===== src/rtl/serial_alu_pkg.sv =====
// Shared definitions for the bit-serial ALU sequencer: op codes, FSM states
// and small op-classification helpers.
package serial_alu_pkg;

    localparam logic [2:0] OP_AND = 3'b000;
    localparam logic [2:0] OP_OR  = 3'b001;
    localparam logic [2:0] OP_XOR = 3'b010;
    localparam logic [2:0] OP_ADD = 3'b011;
    localparam logic [2:0] OP_SUB = 3'b100;
    localparam logic [2:0] OP_SLT = 3'b101;

    typedef enum logic [1:0] {
        IDLE   = 2'd0,
        RUN    = 2'd1,
        FINISH = 2'd2,
        DONE   = 2'd3
    } state_t;

    // Codes 110 and 111 are unassigned.
    function automatic logic is_legal_op(input logic [2:0] op);
        return (op <= OP_SLT);
    endfunction

    // Ops that run the full adder and produce carry/overflow.
    function automatic logic is_arith_op(input logic [2:0] op);
        return (op == OP_ADD) || (op == OP_SUB) || (op == OP_SLT);
    endfunction

    // Ops computed as a + ~b + 1.
    function automatic logic is_sub_op(input logic [2:0] op);
        return (op == OP_SUB) || (op == OP_SLT);
    endfunction

endpackage


===== src/rtl/serial_bit_slice.sv =====
// One-bit ALU slice: AND/OR/XOR or full add, with optional inversion of b.
module serial_bit_slice
    import serial_alu_pkg::*;
(
    input  logic [2:0] op,
    input  logic       a_bit,
    input  logic       b_bit,
    input  logic       cin,
    input  logic       b_inv,
    output logic       r,
    output logic       cout
);

    logic bx;
    assign bx = b_bit ^ b_inv;

    // Select the bit function; carry-out is only meaningful for arithmetic.
    always_comb begin
        r    = 1'b0;
        cout = 1'b0;
        case (op)
            OP_AND: r = a_bit & bx;
            OP_OR:  r = a_bit | bx;
            OP_XOR: r = a_bit ^ bx;
            OP_ADD, OP_SUB, OP_SLT: begin
                r    = a_bit ^ bx ^ cin;
                cout = (a_bit & bx) | (a_bit & cin) | (bx & cin);
            end
            default: ;
        endcase
    end

endmodule


===== src/rtl/serial_alu_sequencer.sv =====
// Bit-serial ALU controller: shifts operands LSB first through one bit slice,
// carries between cycles, assembles the result and raises status flags.
module serial_alu_sequencer
    import serial_alu_pkg::*;
#(
    parameter int WIDTH = 8
) (
    input  logic             clk,
    input  logic             reset,
    input  logic             start_valid,
    output logic             start_ready,
    input  logic [2:0]       op,
    input  logic [WIDTH-1:0] a,
    input  logic [WIDTH-1:0] b,
    output logic             result_valid,
    input  logic             result_ready,
    output logic [WIDTH-1:0] result,
    output logic             carry_out,
    output logic             overflow,
    output logic             zero,
    output logic             err,
    output logic             busy
);

    localparam int CNT_W = (WIDTH > 1) ? $clog2(WIDTH) : 1;

    state_t            state_reg, state_next;
    logic [WIDTH-1:0]  a_sh_reg, b_sh_reg, res_sh_reg;
    logic [2:0]        op_reg;
    logic              carry_reg;
    logic [CNT_W-1:0]  cnt_reg;
    logic              cin_msb_reg, cout_msb_reg;
    logic [WIDTH-1:0]  result_reg;
    logic              carry_out_reg, overflow_reg, zero_reg, err_reg;
    logic              result_valid_reg;

    logic              accept, last_bit;
    logic              slice_r, slice_cout;
    logic              ovf_fin, carry_fin;
    logic [WIDTH-1:0]  result_fin;

    assign start_ready  = (state_reg == IDLE);
    assign busy         = (state_reg == RUN) || (state_reg == FINISH);
    assign accept       = start_valid && start_ready;
    assign last_bit     = (cnt_reg == CNT_W'(WIDTH - 1));

    assign result       = result_reg;
    assign carry_out    = carry_out_reg;
    assign overflow     = overflow_reg;
    assign zero         = zero_reg;
    assign err          = err_reg;
    assign result_valid = result_valid_reg;

    serial_bit_slice u_slice (
        .op    (op_reg),
        .a_bit (a_sh_reg[0]),
        .b_bit (b_sh_reg[0]),
        .cin   (carry_reg),
        .b_inv (is_sub_op(op_reg)),
        .r     (slice_r),
        .cout  (slice_cout)
    );

    // Final flags and result word, from the MSB carries captured during RUN.
    always_comb begin
        carry_fin  = is_arith_op(op_reg) & cout_msb_reg;
        ovf_fin    = is_arith_op(op_reg) & (cin_msb_reg ^ cout_msb_reg);
        result_fin = res_sh_reg;
        if (op_reg == OP_SLT) begin
            result_fin = {{(WIDTH-1){1'b0}}, res_sh_reg[WIDTH-1] ^ ovf_fin};
        end
    end

    // State register.
    always_ff @(posedge clk or posedge reset) begin
        if (reset) state_reg <= IDLE;
        else       state_reg <= state_next;
    end

    // Next-state logic; DONE waits for the valid flag to be up before a take.
    always_comb begin
        state_next = state_reg;
        case (state_reg)
            IDLE:    if (accept) state_next = is_legal_op(op) ? RUN : DONE;
            RUN:     if (last_bit) state_next = FINISH;
            FINISH:  state_next = DONE;
            DONE:    if (result_valid_reg && result_ready) state_next = IDLE;
            default: state_next = IDLE;
        endcase
    end

    // Datapath: operand capture, serial shifting, output registers and the
    // valid flag, which rises one edge after the word lands in DONE.
    always_ff @(posedge clk or posedge reset) begin
        if (reset) begin
            a_sh_reg         <= '0;
            b_sh_reg         <= '0;
            res_sh_reg       <= '0;
            op_reg           <= OP_AND;
            carry_reg        <= 1'b0;
            cnt_reg          <= '0;
            cin_msb_reg      <= 1'b0;
            cout_msb_reg     <= 1'b0;
            result_reg       <= '0;
            carry_out_reg    <= 1'b0;
            overflow_reg     <= 1'b0;
            zero_reg         <= 1'b0;
            err_reg          <= 1'b0;
            result_valid_reg <= 1'b0;
        end else begin
            case (state_reg)
                IDLE: begin
                    if (accept) begin
                        a_sh_reg     <= a;
                        b_sh_reg     <= b;
                        op_reg       <= op;
                        carry_reg    <= is_sub_op(op);
                        cnt_reg      <= '0;
                        res_sh_reg   <= '0;
                        cin_msb_reg  <= 1'b0;
                        cout_msb_reg <= 1'b0;
                        if (!is_legal_op(op)) begin
                            result_reg    <= '0;
                            carry_out_reg <= 1'b0;
                            overflow_reg  <= 1'b0;
                            zero_reg      <= 1'b0;
                            err_reg       <= 1'b1;
                        end
                    end
                end
                RUN: begin
                    res_sh_reg <= {slice_r, res_sh_reg[WIDTH-1:1]};
                    a_sh_reg   <= {1'b0, a_sh_reg[WIDTH-1:1]};
                    b_sh_reg   <= {1'b0, b_sh_reg[WIDTH-1:1]};
                    carry_reg  <= slice_cout;
                    cnt_reg    <= cnt_reg + CNT_W'(1);
                    if (last_bit) begin
                        cin_msb_reg  <= carry_reg;
                        cout_msb_reg <= slice_cout;
                    end
                end
                FINISH: begin
                    result_reg    <= result_fin;
                    carry_out_reg <= carry_fin;
                    overflow_reg  <= ovf_fin;
                    zero_reg      <= (result_fin == '0);
                    err_reg       <= 1'b0;
                end
                DONE: begin
                    if (!result_valid_reg)  result_valid_reg <= 1'b1;
                    else if (result_ready)  result_valid_reg <= 1'b0;
                end
                default: ;
            endcase
        end
    end

endmodule


===== config.mk =====
export PLATFORM = asap7
export DESIGN_NAME = serial_alu_sequencer
export DESIGN_NICKNAME = d
export VERILOG_FILES = /design/src/rtl/serial_alu_pkg.sv /design/src/rtl/serial_bit_slice.sv /design/src/rtl/serial_alu_sequencer.sv
export SDC_FILE = /design/constraint.sdc
export NUM_CORES = 1
export LEC_CHECK = 0
export ABC_AREA = 1
export BUFFER_PORTS_ARGS = -buffer_cell BUFx2_ASAP7_75t_R
export CORE_MARGIN = 1
export CORE_UTILIZATION = 59
export CORNER = BC
export DETAILED_ROUTE_END_ITERATION = 8
export PLACE_DENSITY = 0.82
export SLEW_MARGIN = 20
export SYNTH_ARGS = -nofsm -noshare
export SYNTH_HDL_FRONTEND = slang
export SYNTH_HIERARCHICAL = 1
export SYNTH_MINIMUM_KEEP_SIZE = 0
export SYNTH_SLANG_ARGS = --single-unit

===== constraint.sdc =====
# times in ps, capacitances in fF
create_clock -name clk -period 530 [get_ports clk]
set_input_delay 106 -clock clk [delete_from_list [all_inputs] [get_ports clk]]
set_output_delay 106 -clock clk [all_outputs]
set_load 5 [all_outputs]

* After elaboration in Yosys (flattened, before gate mapping) *
Index checks and enable logic that the tools add are counted.
Widths: inputs -> output; s select.

cells by class
  div/mod/pow operators = 0
  shift-type cells = 0
  $add $sub $neg = 1
  bitwise operators = 13
  reductions and logical operators = 18
  multipliers = 0
  equal/unequal tests = 15
  magnitude comparators = 1
  muxes and demuxes = 36

operator list
  cell                 number
  $pmux 8 s2           4
  $mux 8               6
  $eq 3x3->1 const B   5
  $pmux 1 s2           7
  $mux 1               11
  $reduce_and 3->1     3
  $logic_not 8->1      1
  $mux 2               4
  $pmux 2 s4           1
  $eq 3x2->1 const B   2
  $ne 2x2->1 const B   3
  $pmux 3 s2           1
  $and 1x1->1          5
  $logic_or 1x1->1     5
  $xor 1x1->1          5
  $eq 2x2->1 const B   2
  $pmux 1 s4           1
  $reduce_and 2->1     2
  $reduce_bool 2->1    2
  $add 3x1->3 const B  1
  $eq 3x1->1 const B   1
  $le 3x3->1 const B   1
  $logic_not 3->1      1
  $mux 3               1
  other kinds (6)      9

word-level totals
  latch bits = 0
  bits in read-only memories = 0
  output and inout bits = 15
  word-level logic and storage cells = 99
  bits in writable memories = 0
  input bits = 23
  memories kept = 0
  bits in registers = 48

* Logic depth before layout (Yosys ltp) *
Gate-level depths: netlist of the first run.

  depth after elaboration = 9
  depth in mapped cells = 8
  mapped depth without buffers = 8

* Cells and area by module *
The synthesis of the first run kept the hierarchy.

by module, submodules not included
  module                cells each  instances  area each (um^2)  sequential area each (um^2)
  serial_alu_sequencer  251         1          36.042            18.196
  serial_bit_slice      23          1          2.347             0.000

* Worst setup path after synthesis of the first run *
OpenSTA, ideal clock, no wires.

  path type = reg2out
  from = register state_reg[1]
  to = output busy
  path slack = 312.8 ps
  stages on the path, launching flop included = 4
  required time = 424.0 ps
  arrival = 111.2 ps
  path buffers = 0
  cell sequence = DFFASRHQNx1 INVx1 NAND2x2 NAND2x1

on the way
  word-level cells in the longest chain between the ends = 2
  elaborated cells on any way between the ends = 3

RTL lines
  item                                             line                        source
  from (decl)                                      serial_alu_sequencer.sv:27  state_t state_reg, state_next;
  from (signal assigned)                           serial_alu_sequencer.sv:77  else state_reg <= state_next;
  $eq 2x1->1 / $eq 2x2->1 (equally long branches)  serial_alu_sequencer.sv:43  assign busy = (state_reg == RUN) || (state_reg == FINISH);
  $logic_or 1x1->1 *                               serial_alu_sequencer.sv:43
  to (decl)                                        serial_alu_sequencer.sv:22  output logic busy

Every way passes the cells marked *; elsewhere a longest branch is shown, timed or not.

* Worst setup path after layout of the first run *
Same ends and word-level chain as after synthesis.

==> impl_metrics.env, run 1 <==
export IMPL_cap_viol_max_count=0
export IMPL_clock_path_buffers=2
export IMPL_cp_required_ps=424
export IMPL_wl_per_cell_microns=1.47
export IMPL_cts_hold_buf=0
export IMPL_firstDrtPassIters=2
export IMPL_fp_dieH_microns=10.1
export IMPL_fin_cells=413
export IMPL_antenna_cells=0
export IMPL_dp_slack_ps=234
export IMPL_layout_drive_gt1_share=0.239
export IMPL_multiInputGateArea_sq_um=16.7
export IMPL_period_share=0.584
export IMPL_drt_total_wl_microns=609
export IMPL_cp_start_kind="flop"
export IMPL_status="finished clean"
export IMPL_track_usage=0.0790
export IMPL_slowest_delay_ps=75
export IMPL_intPower_mw=0.414
export IMPL_p_switching_mw=0.358
export IMPL_syn_area_sq_um=38.4
export IMPL_relSlewSlack=0.665
export IMPL_grt_overflow_total=0
export IMPL_crit_fanout=13
export IMPL_htreeDepth=2
export IMPL_postCtsSetupBuffers=0
export IMPL_cts_tree="done"
export IMPL_hp_class="reg -> reg"
export IMPL_drtAntennaViolNets=0
export IMPL_coreArea_sq_um=62.6
export IMPL_drt_iter0_drc=33
export IMPL_p_seq_frac=0.329
export IMPL_fillers=349
export IMPL_cts_resized=0
export IMPL_numCtsBuffers=5
export IMPL_crit_slowest_cell="DFFASRHQNx1"
export IMPL_fin_nets=377
export IMPL_start_util=0.613
export IMPL_period_minus_slack_ps=310
export IMPL_dp_cells=405
export IMPL_synth_cell_type_count=29
export IMPL_tns_ps=0
export IMPL_dpl_hpwl_microns=461
export IMPL_mostFrequentLayoutCells="DFFASRHQNx1 (48), TIEHIx1 (48), INVx1 (44)"
export IMPL_crit_arrival_ps=204
export IMPL_portBuffers=37
export IMPL_regArea_sq_um=18.2
export IMPL_power_switching_share=0.464
export IMPL_placed_cell_area_sq_um=43.7
export IMPL_die_area_sq_um=101
export IMPL_num_vias=2509
export IMPL_die_width_microns=10.1
export IMPL_cp_cell_sequence="INVx1 -> NAND2x2 -> NAND2x1 -> BUFx2"
export IMPL_finClkSkew_ps=5.44
export IMPL_clk_latency_ps=43
export IMPL_clock_power_share=0.084
export IMPL_p_per_area_nw_per_um2=17400
export IMPL_grt_pass1_vias=2410
export IMPL_gp_congestion=0.545
export IMPL_postLayoutCellArea_sq_um=44.3
export IMPL_rsz0062_at_grt="no"
export IMPL_cts_root_buf="BUFx2"
export IMPL_synth_seq_area_share=0.474
export IMPL_drv_slew=0
export IMPL_ioPinCount=38
export IMPL_synth_cells=274
export IMPL_finalSetupViolations=0
export IMPL_hold_viol=0
export IMPL_drc=0
export IMPL_grt_pass1_wl_microns=1030
export IMPL_clk_pin_slew_worst_paths_ps=32
export IMPL_syn_area_per_cell_sq_um=0.140
export IMPL_ys_ff_latch=48
export IMPL_comb_power_share=0.587
export IMPL_grt_max_degree=49
export IMPL_cts_sinks=48
export IMPL_vias_per_cell=6.08
export IMPL_peakVddDrop_mv=3.52
export IMPL_areaGrowthSynthToFinish_pct=15.4
export IMPL_yosysWarnings=33
export IMPL_std_cell_rows=29
export IMPL_path_class="reg -> out"
export IMPL_p_leak_nw=20.2
export IMPL_max_clock_freq_ghz=3.23
export IMPL_endpoint_kind="primary output"
export IMPL_tightest_slew_ps=107
export IMPL_layout_setup_ws_ps=220
==> power by group through the flow <==
| stage | combinational [mW] | clock [mW] | sequential (mW) |
|---|---|---|---|
| after floorplan | 0.430 | 0 | 0.250 |
| after global placement | 0.446 | 0 | 0.257 |
| after detailed placement | 0.454 | 0 | 0.258 |
| after CTS | 0.454 | 0.0653 | 0.254 |
| after global routing | 0.475 | 0.0690 | 0.258 |
| final | 0.453 | 0.0650 | 0.254 |
==> final cells by class <==
type,count,area share
Tap cell,58,0.0382
Inverter,48,0.0503
Clock buffer,5,0.00823
Timing Repair Buffer,38,0.0628
Tie cell,48,0.0474
Sequential cell,48,0.411
Multi-Input combinational cell,165,0.376
Clock inverter,3,0.00592
==> synthesized netlist by cell type (all sizes together) <==
master	number	area share
XNOR2	1	0.0046
NAND2	18	0.046
OAI21	6	0.018
NOR2	28	0.065
NOR3	1	0.0042
AND4	1	0.0027
AOI211	2	0.0091
AO22	1	0.0034
INV	48	0.058
DFFASRHQN	48	0.47
AOI21	18	0.055
OA211	2	0.0061
AO32	11	0.033
XOR2	6	0.026
AND2	17	0.039
AO21	34	0.077
BUF	12	0.032
OA21	5	0.013
AND3	11	0.025
OR2	3	0.0068
TIEHI	1	0.0011
==> logic make-up after synthesis <==
logic type / synth area share
compound gates: 0.216
xor+xnor: 0.0304
buf+inv: 0.0904
flops: 0.474
other cells: 0.00114
simple gates: 0.188
==> per-layer routing <==
metal,wire (microns),global-route usage
M6,0,0
M2,216,0.168
M7,0,0
M3,315,0.165
M5,18,0.0237
M4,59,0.0288
==> stage by stage <==
stage | utilization | power [mW] | hold WS, ps
final | 0.708 | 0.772 | 39.3
after global routing | 0.708 | 0.801 | 41.2
after CTS | 0.708 | 0.774 | 40.2
after detailed placement | 0.698 | 0.712 | 41.0
after global placement | 0.698 | 0.704 | 39.9
after floorplan | - | 0.680 | 38.4
==> path summary, 6_finish.rpt <==
check,start,end,slack [ps],cells past startpoint
min in group asynchronous,reset,res_sh_reg[5]$_DFFE_PP0P_,90,3
hold reg to reg,err$_DFFE_PP0P_,err$_DFFE_PP0P_,39,1
setup reg to reg,state_reg[0]$_DFFE_PP0P_,b_sh_reg[6]$_DFFE_PP0P_,259,5
max in group asynchronous,reset,op_reg[0]$_DFFE_PP0P_,411,3
setup / recovery,state_reg[1]$_DFFE_PP0P_,busy,220,4
hold / removal,err$_DFFE_PP0P_,err$_DFFE_PP0P_,39,1
==> critical path: cells and delay by family (launching register included) <==
family	cells	cell delay, ps
buffers and inverters	2	51
flip-flops	1	75
AND/OR/NAND/NOR	2	35
Note: power is estimated with default switching activity, not from simulation.
==> inputs of run 2 (changes only) <==
- CORE_UTILIZATION: 59 -> 53
- PLACE_DENSITY: 0.82 -> 0.78
- clock period: 530 -> 250 ps (I/O delays scaled with it)
==> run 2 against run 1 <==
Clock power is 94% higher. Sequential share of layout area is 0.30 points lower. Utilization is 7.9 points lower. First-iteration DRC count is 130% higher. Wire length is 3.1% higher. Cell area is 0.72% higher. Die area is 9.0% higher. Sequential cell count stayed put. Hold slack worse by 21 ps.
==> impl_metrics.env, run 2 (same netlist as run 1, synthesis figures left out) <==
export IMPL_cts_hold_buf=0
export IMPL_coreArea_sq_um=71.0
export IMPL_wl_m2_microns=239
export IMPL_busiest_layer="M2"
export IMPL_path_class="reg -> out"
export IMPL_fp_dieH_microns=10.5
export IMPL_mostFrequentLayoutCells="DFFASRHQNx1 (48), TIEHIx1 (48), INVx1 (44)"
export IMPL_period_share=0.941
export IMPL_p_leak_nw=20.4
export IMPL_layout_drive_gt1_share=0.244
export IMPL_grt_pass1_wl_microns=1070
export IMPL_clock_path_buffers=2
export IMPL_htreeDepth=2
export IMPL_route_m3_wl_microns=316
export IMPL_drv_slew=0
export IMPL_period_minus_slack_ps=235
export IMPL_numCtsBuffers=5
export IMPL_firstDrtPassIters=3
export IMPL_peakVddDrop_mv=8.33
export IMPL_portBuffers=37
export IMPL_relSlewSlack=0.664
export IMPL_placed_cell_area_sq_um=43.9
export IMPL_p_per_area_nw_per_um2=36700
export IMPL_drc=0
export IMPL_m4_length_microns=54
export IMPL_grtUsagem4=0.0279
export IMPL_use_m2=0.164
export IMPL_grt_max_degree=34
export IMPL_vias_per_cell=5.89
export IMPL_dpl_hpwl_microns=481
export IMPL_drt_total_wl_microns=628
export IMPL_cp_required_ps=200
export IMPL_hp_class="in -> reg"
export IMPL_areaGrowthSynthToFinish_pct=16.3
export IMPL_postLayoutCellArea_sq_um=44.6
export IMPL_crit_arrival_ps=185
export IMPL_rsz0062_at_grt="no"
export IMPL_endpoint_kind="primary output"
export IMPL_max_clock_freq_ghz=4.25
export IMPL_finalPower_mw=1.64
export IMPL_grt_overflow_total=0
export IMPL_layout_setup_ws_ps=14.8
export IMPL_drtAntennaViolNets=0
export IMPL_drt_iter0_drc=75
export IMPL_crit_fanout=12
export IMPL_cap_viol_max_count=0
export IMPL_start_util=0.541
export IMPL_gp_congestion=0.524
export IMPL_antenna_cells=0
export IMPL_ioPinCount=38
export IMPL_clk_latency_ps=43
export IMPL_wl_per_cell_microns=1.50
export IMPL_status="finished clean"
export IMPL_tns_ps=0
export IMPL_grt_pass1_vias=2378
export IMPL_finClkSkew_ps=5.06
export IMPL_cts_sinks=48
export IMPL_cts_root_buf="BUFx2"
export IMPL_dp_slack_ps=27.6
export IMPL_cts_tree="done"
export IMPL_tightest_slew_ps=108
export IMPL_final_core_util=0.629
export IMPL_clk_pin_slew_worst_paths_ps=33
export IMPL_fin_nets=380
export IMPL_die_width_microns=10.5
export IMPL_track_usage=0.0749
export IMPL_die_area_sq_um=110
export IMPL_hold_viol=0
export IMPL_cp_start_kind="flop"
export IMPL_num_vias=2469
export IMPL_m3_usage=0.153
export IMPL_std_cell_rows=31
export IMPL_finalSetupViolations=0
-- run 2: changes by cell type in the layout (fill, tap and decap cells not counted), sizes merged --
cell,before,now
BUF,43,46
INV,51,50
-- run 2: stage by stage --
stage | instances | hold slack, ps
after floorplan | 321 | 38.4
final | 419 | 18.3
after detailed placement | 410 | 40.1
after global placement | 410 | 40.0
after global routing | 419 | 15.8
after CTS | 419 | 17.7
-- run 2: worst paths after layout --
kind,from,end,slack [ps],depth (start not counted)
worst min register to register,err$_DFFE_PP0P_,err$_DFFE_PP0P_,39,1
worst min-delay path,a[7],a_sh_reg[7]$_DFFE_PP0P_,18,2
max in group asynchronous,reset,op_reg[0]$_DFFE_PP0P_,158,3
worst max-delay path,state_reg[0]$_DFFE_PP0P_,busy,15,4
worst max register to register,state_reg[0]$_DFFE_PP0P_,b_sh_reg[6]$_DFFE_PP0P_,18,5
min in group asynchronous,reset,b_sh_reg[5]$_DFFE_PP0P_,27,2
-- run 2: routing by layer --
metal	vias up	part of all wire
M7	-	0
M6	0	0
M5	0	0.029
M4	19	0.086
M3	109	0.50
M2	1350	0.38
M1	991	-
-- run 2: power breakdown --
part	switching, mW	internal [mW]
clock network	0.0937	0.0321
registers	0.0820	0.445
logic	0.581	0.406
-- run 2: area by class of cell --
| type | instances | area [sq um] |
|---|---|---|
| Fill cell | 383 | 26.3 |
| Multi-Input combinational cell | 165 | 16.7 |
| Inverter | 48 | 2.23 |
| Timing Repair Buffer | 41 | 3.11 |
| Clock inverter | 2 | 0.146 |
| Sequential cell | 48 | 18.2 |
| Clock buffer | 5 | 0.365 |
| Tap cell | 62 | 1.81 |
| Tie cell | 48 | 2.10 |
-- run 2: timing repair --
action,in CTS,in global routing
gates resized for setup,0,0
endpoints found under the setup margin,1,0
setup buffers,2,0
-- run 2: worst max-delay path, cell delays in order, from the launching register on --
cell,delay [ps]
DFFASRHQNx1,65
INVx3,23
NAND2x2,16
NAND2x1,14
BUFx2,22
==> inputs of run 3 (changes only) <==
--- a/constraint.sdc
+++ b/constraint.sdc
@@ -4,2 +4,2 @@
 set_output_delay 50 -clock clk [all_outputs]
-set_load 5 [all_outputs]
+set_load 2 [all_outputs]
==> run 3 against run 2 <==
Power down 0.90%. Highest routed layer unchanged. Non-clock buffer count unchanged. Cell count grew 0.24%. Critical path type is now reg -> reg. Largest power group unchanged.
==> impl_metrics.env, run 3 (same netlist as run 1, synthesis figures left out) <==
export IMPL_std_cell_rows=31
export IMPL_layout_setup_ws_ps=20.9
export IMPL_regArea_sq_um=18.2
export IMPL_status="finished clean"
export IMPL_cts_resized=0
export IMPL_track_usage=0.0751
export IMPL_antenna_cells=0
export IMPL_firstDrtPassIters=3
export IMPL_grt_pass1_vias=2467
export IMPL_coreArea_sq_um=71.0
export IMPL_clk_pin_slew_worst_paths_ps=31
export IMPL_crit_fanout=24
export IMPL_grt_overflow_total=0
export IMPL_period_share=0.917
export IMPL_mostFrequentLayoutCells="DFFASRHQNx1 (48), TIEHIx1 (48), INVx1 (44)"
export IMPL_max_clock_freq_ghz=4.36
export IMPL_grt_pass1_wl_microns=1080
export IMPL_cap_viol_max_count=0
export IMPL_relSlewSlack=0.674
export IMPL_endpoint_kind="flop"
export IMPL_wl_per_cell_microns=1.51
export IMPL_hold_start="op[0]"
export IMPL_hold_viol=0
export IMPL_r2r_start="state_reg[0]$_DFFE_PP0P_"
export IMPL_period_minus_slack_ps=229
export IMPL_rsz0062_at_grt="no"
export IMPL_p_leak_nw=20.6
export IMPL_drt_iter0_drc=34
export IMPL_peakVddDrop_mv=8.81
export IMPL_dp_slack_ps=27.9
export IMPL_cp_start_kind="flop"
export IMPL_cts_hold_buf=0
export IMPL_critPathLaunch="state_reg[0]$_DFFE_PP0P_"
export IMPL_hp_class="in -> reg"
export IMPL_p_per_area_nw_per_um2=36300
export IMPL_areaGrowthSynthToFinish_pct=16.7
export IMPL_crit_arrival_ps=258
export IMPL_tns_ps=0
export IMPL_multiInputGateArea_sq_um=16.7
export IMPL_route_m3_wl_microns=341
export IMPL_cts_tree="done"
export IMPL_fillers=410
export IMPL_wl_m2_microns=223
export IMPL_finClkSkew_ps=3.76
export IMPL_drtAntennaViolNets=0
export IMPL_cp_required_ps=279
export IMPL_vias_per_cell=6.10
export IMPL_htreeDepth=2
export IMPL_r2r_cells=5
export IMPL_drv_slew=0
export IMPL_die_width_microns=10.5
export IMPL_tightest_slew_ps=104
export IMPL_die_area_sq_um=110
export IMPL_num_vias=2564
export IMPL_grt_max_degree=49
export IMPL_layout_drive_gt1_share=0.246
export IMPL_clock_path_buffers=2
export IMPL_fp_dieH_microns=10.5
export IMPL_numCtsBuffers=5
export IMPL_holdWs_ps=19.1
export IMPL_ioPinCount=38
export IMPL_fin_nets=380
export IMPL_start_util=0.541
export IMPL_drt_total_wl_microns=635
export IMPL_path_class="reg -> reg"
export IMPL_cts_root_buf="BUFx2"
export IMPL_clk_latency_ps=41
export IMPL_m4_length_microns=48
export IMPL_min_delay_path_depth=2
export IMPL_gp_congestion=0.534
export IMPL_portBuffers=37
export IMPL_finalSetupViolations=0
export IMPL_dpl_hpwl_microns=479
export IMPL_drc=0
export IMPL_cts_sinks=48
## run 3: changes by cell type in the layout (fill, tap and decap cells not counted)
cell    change
INVx3       -1
BUFx3       +1
BUFx2       +1
BUFx6f      -1
BUFx12      +1
## run 3: what timing repair did
action / CTS / global route
setup buffers: 2 / 0
hold endpoints to repair: 0 / 0
setup endpoints to repair: 1 / 0
## run 3: path summary, 6_finish.rpt
| kind | to | slack [ps] |
|---|---|---|
| worst min register to register | err$_DFFE_PP0P_ | 40 |
| worst min-delay path | op_reg[0]$_DFFE_PP0P_ | 19 |
| worst max register to register | a_sh_reg[4]$_DFFE_PP0P_ | 21 |
| max in group asynchronous | op_reg[2]$_DFFE_PP0P_ | 188 |
| worst max-delay path | a_sh_reg[4]$_DFFE_PP0P_ | 21 |
| min in group asynchronous | b_sh_reg[4]$_DFFE_PP0P_ | 36 |
## run 3: layout make-up
class | count | area share
repair buffers | 41 | 0.0680
tie cells | 48 | 0.0469
clock buffers | 7 | 0.0150
clock inverters | 1 | 0.00163
multi-input cells | 165 | 0.372
flip-flops and latches | 48 | 0.406
well taps | 62 | 0.0404
inverters | 48 | 0.0498
## run 3: power by group
part           internal, mW  switching, mW
logic                 0.404          0.538
registers             0.445         0.0840
clock network        0.0618         0.0922
## run 3: critical path: stages, from the launching register on
cell and delay [ps]:
DFFASRHQNx1 64, INVx3 23, OA21x2 34, INVx1 49, AND2x2 33, AOI21x1 9
## run 3: metal layers
| layer | global-route usage | share of wire |
|---|---|---|
| M2 | 0.153 | 0.35 |
| M7 | 0 | 0 |
| M4 | 0.0235 | 0.076 |
| M5 | 0.0256 | 0.033 |
| M6 | 0 | 0 |
| M3 | 0.163 | 0.54 |
## run 3: stage by stage
step | power (mW) | cells | cell area, sq um | utilization
finish | 1.63 | 420 | 44.8 | 0.631
global route | 1.69 | 420 | 44.8 | 0.631
CTS | 1.63 | 420 | 44.8 | 0.631
detailed placement | 1.47 | 410 | 43.9 | 0.618
global placement | 1.46 | 410 | 43.9 | 0.618
floorplan | 1.40 | 321 | 40.4 | -
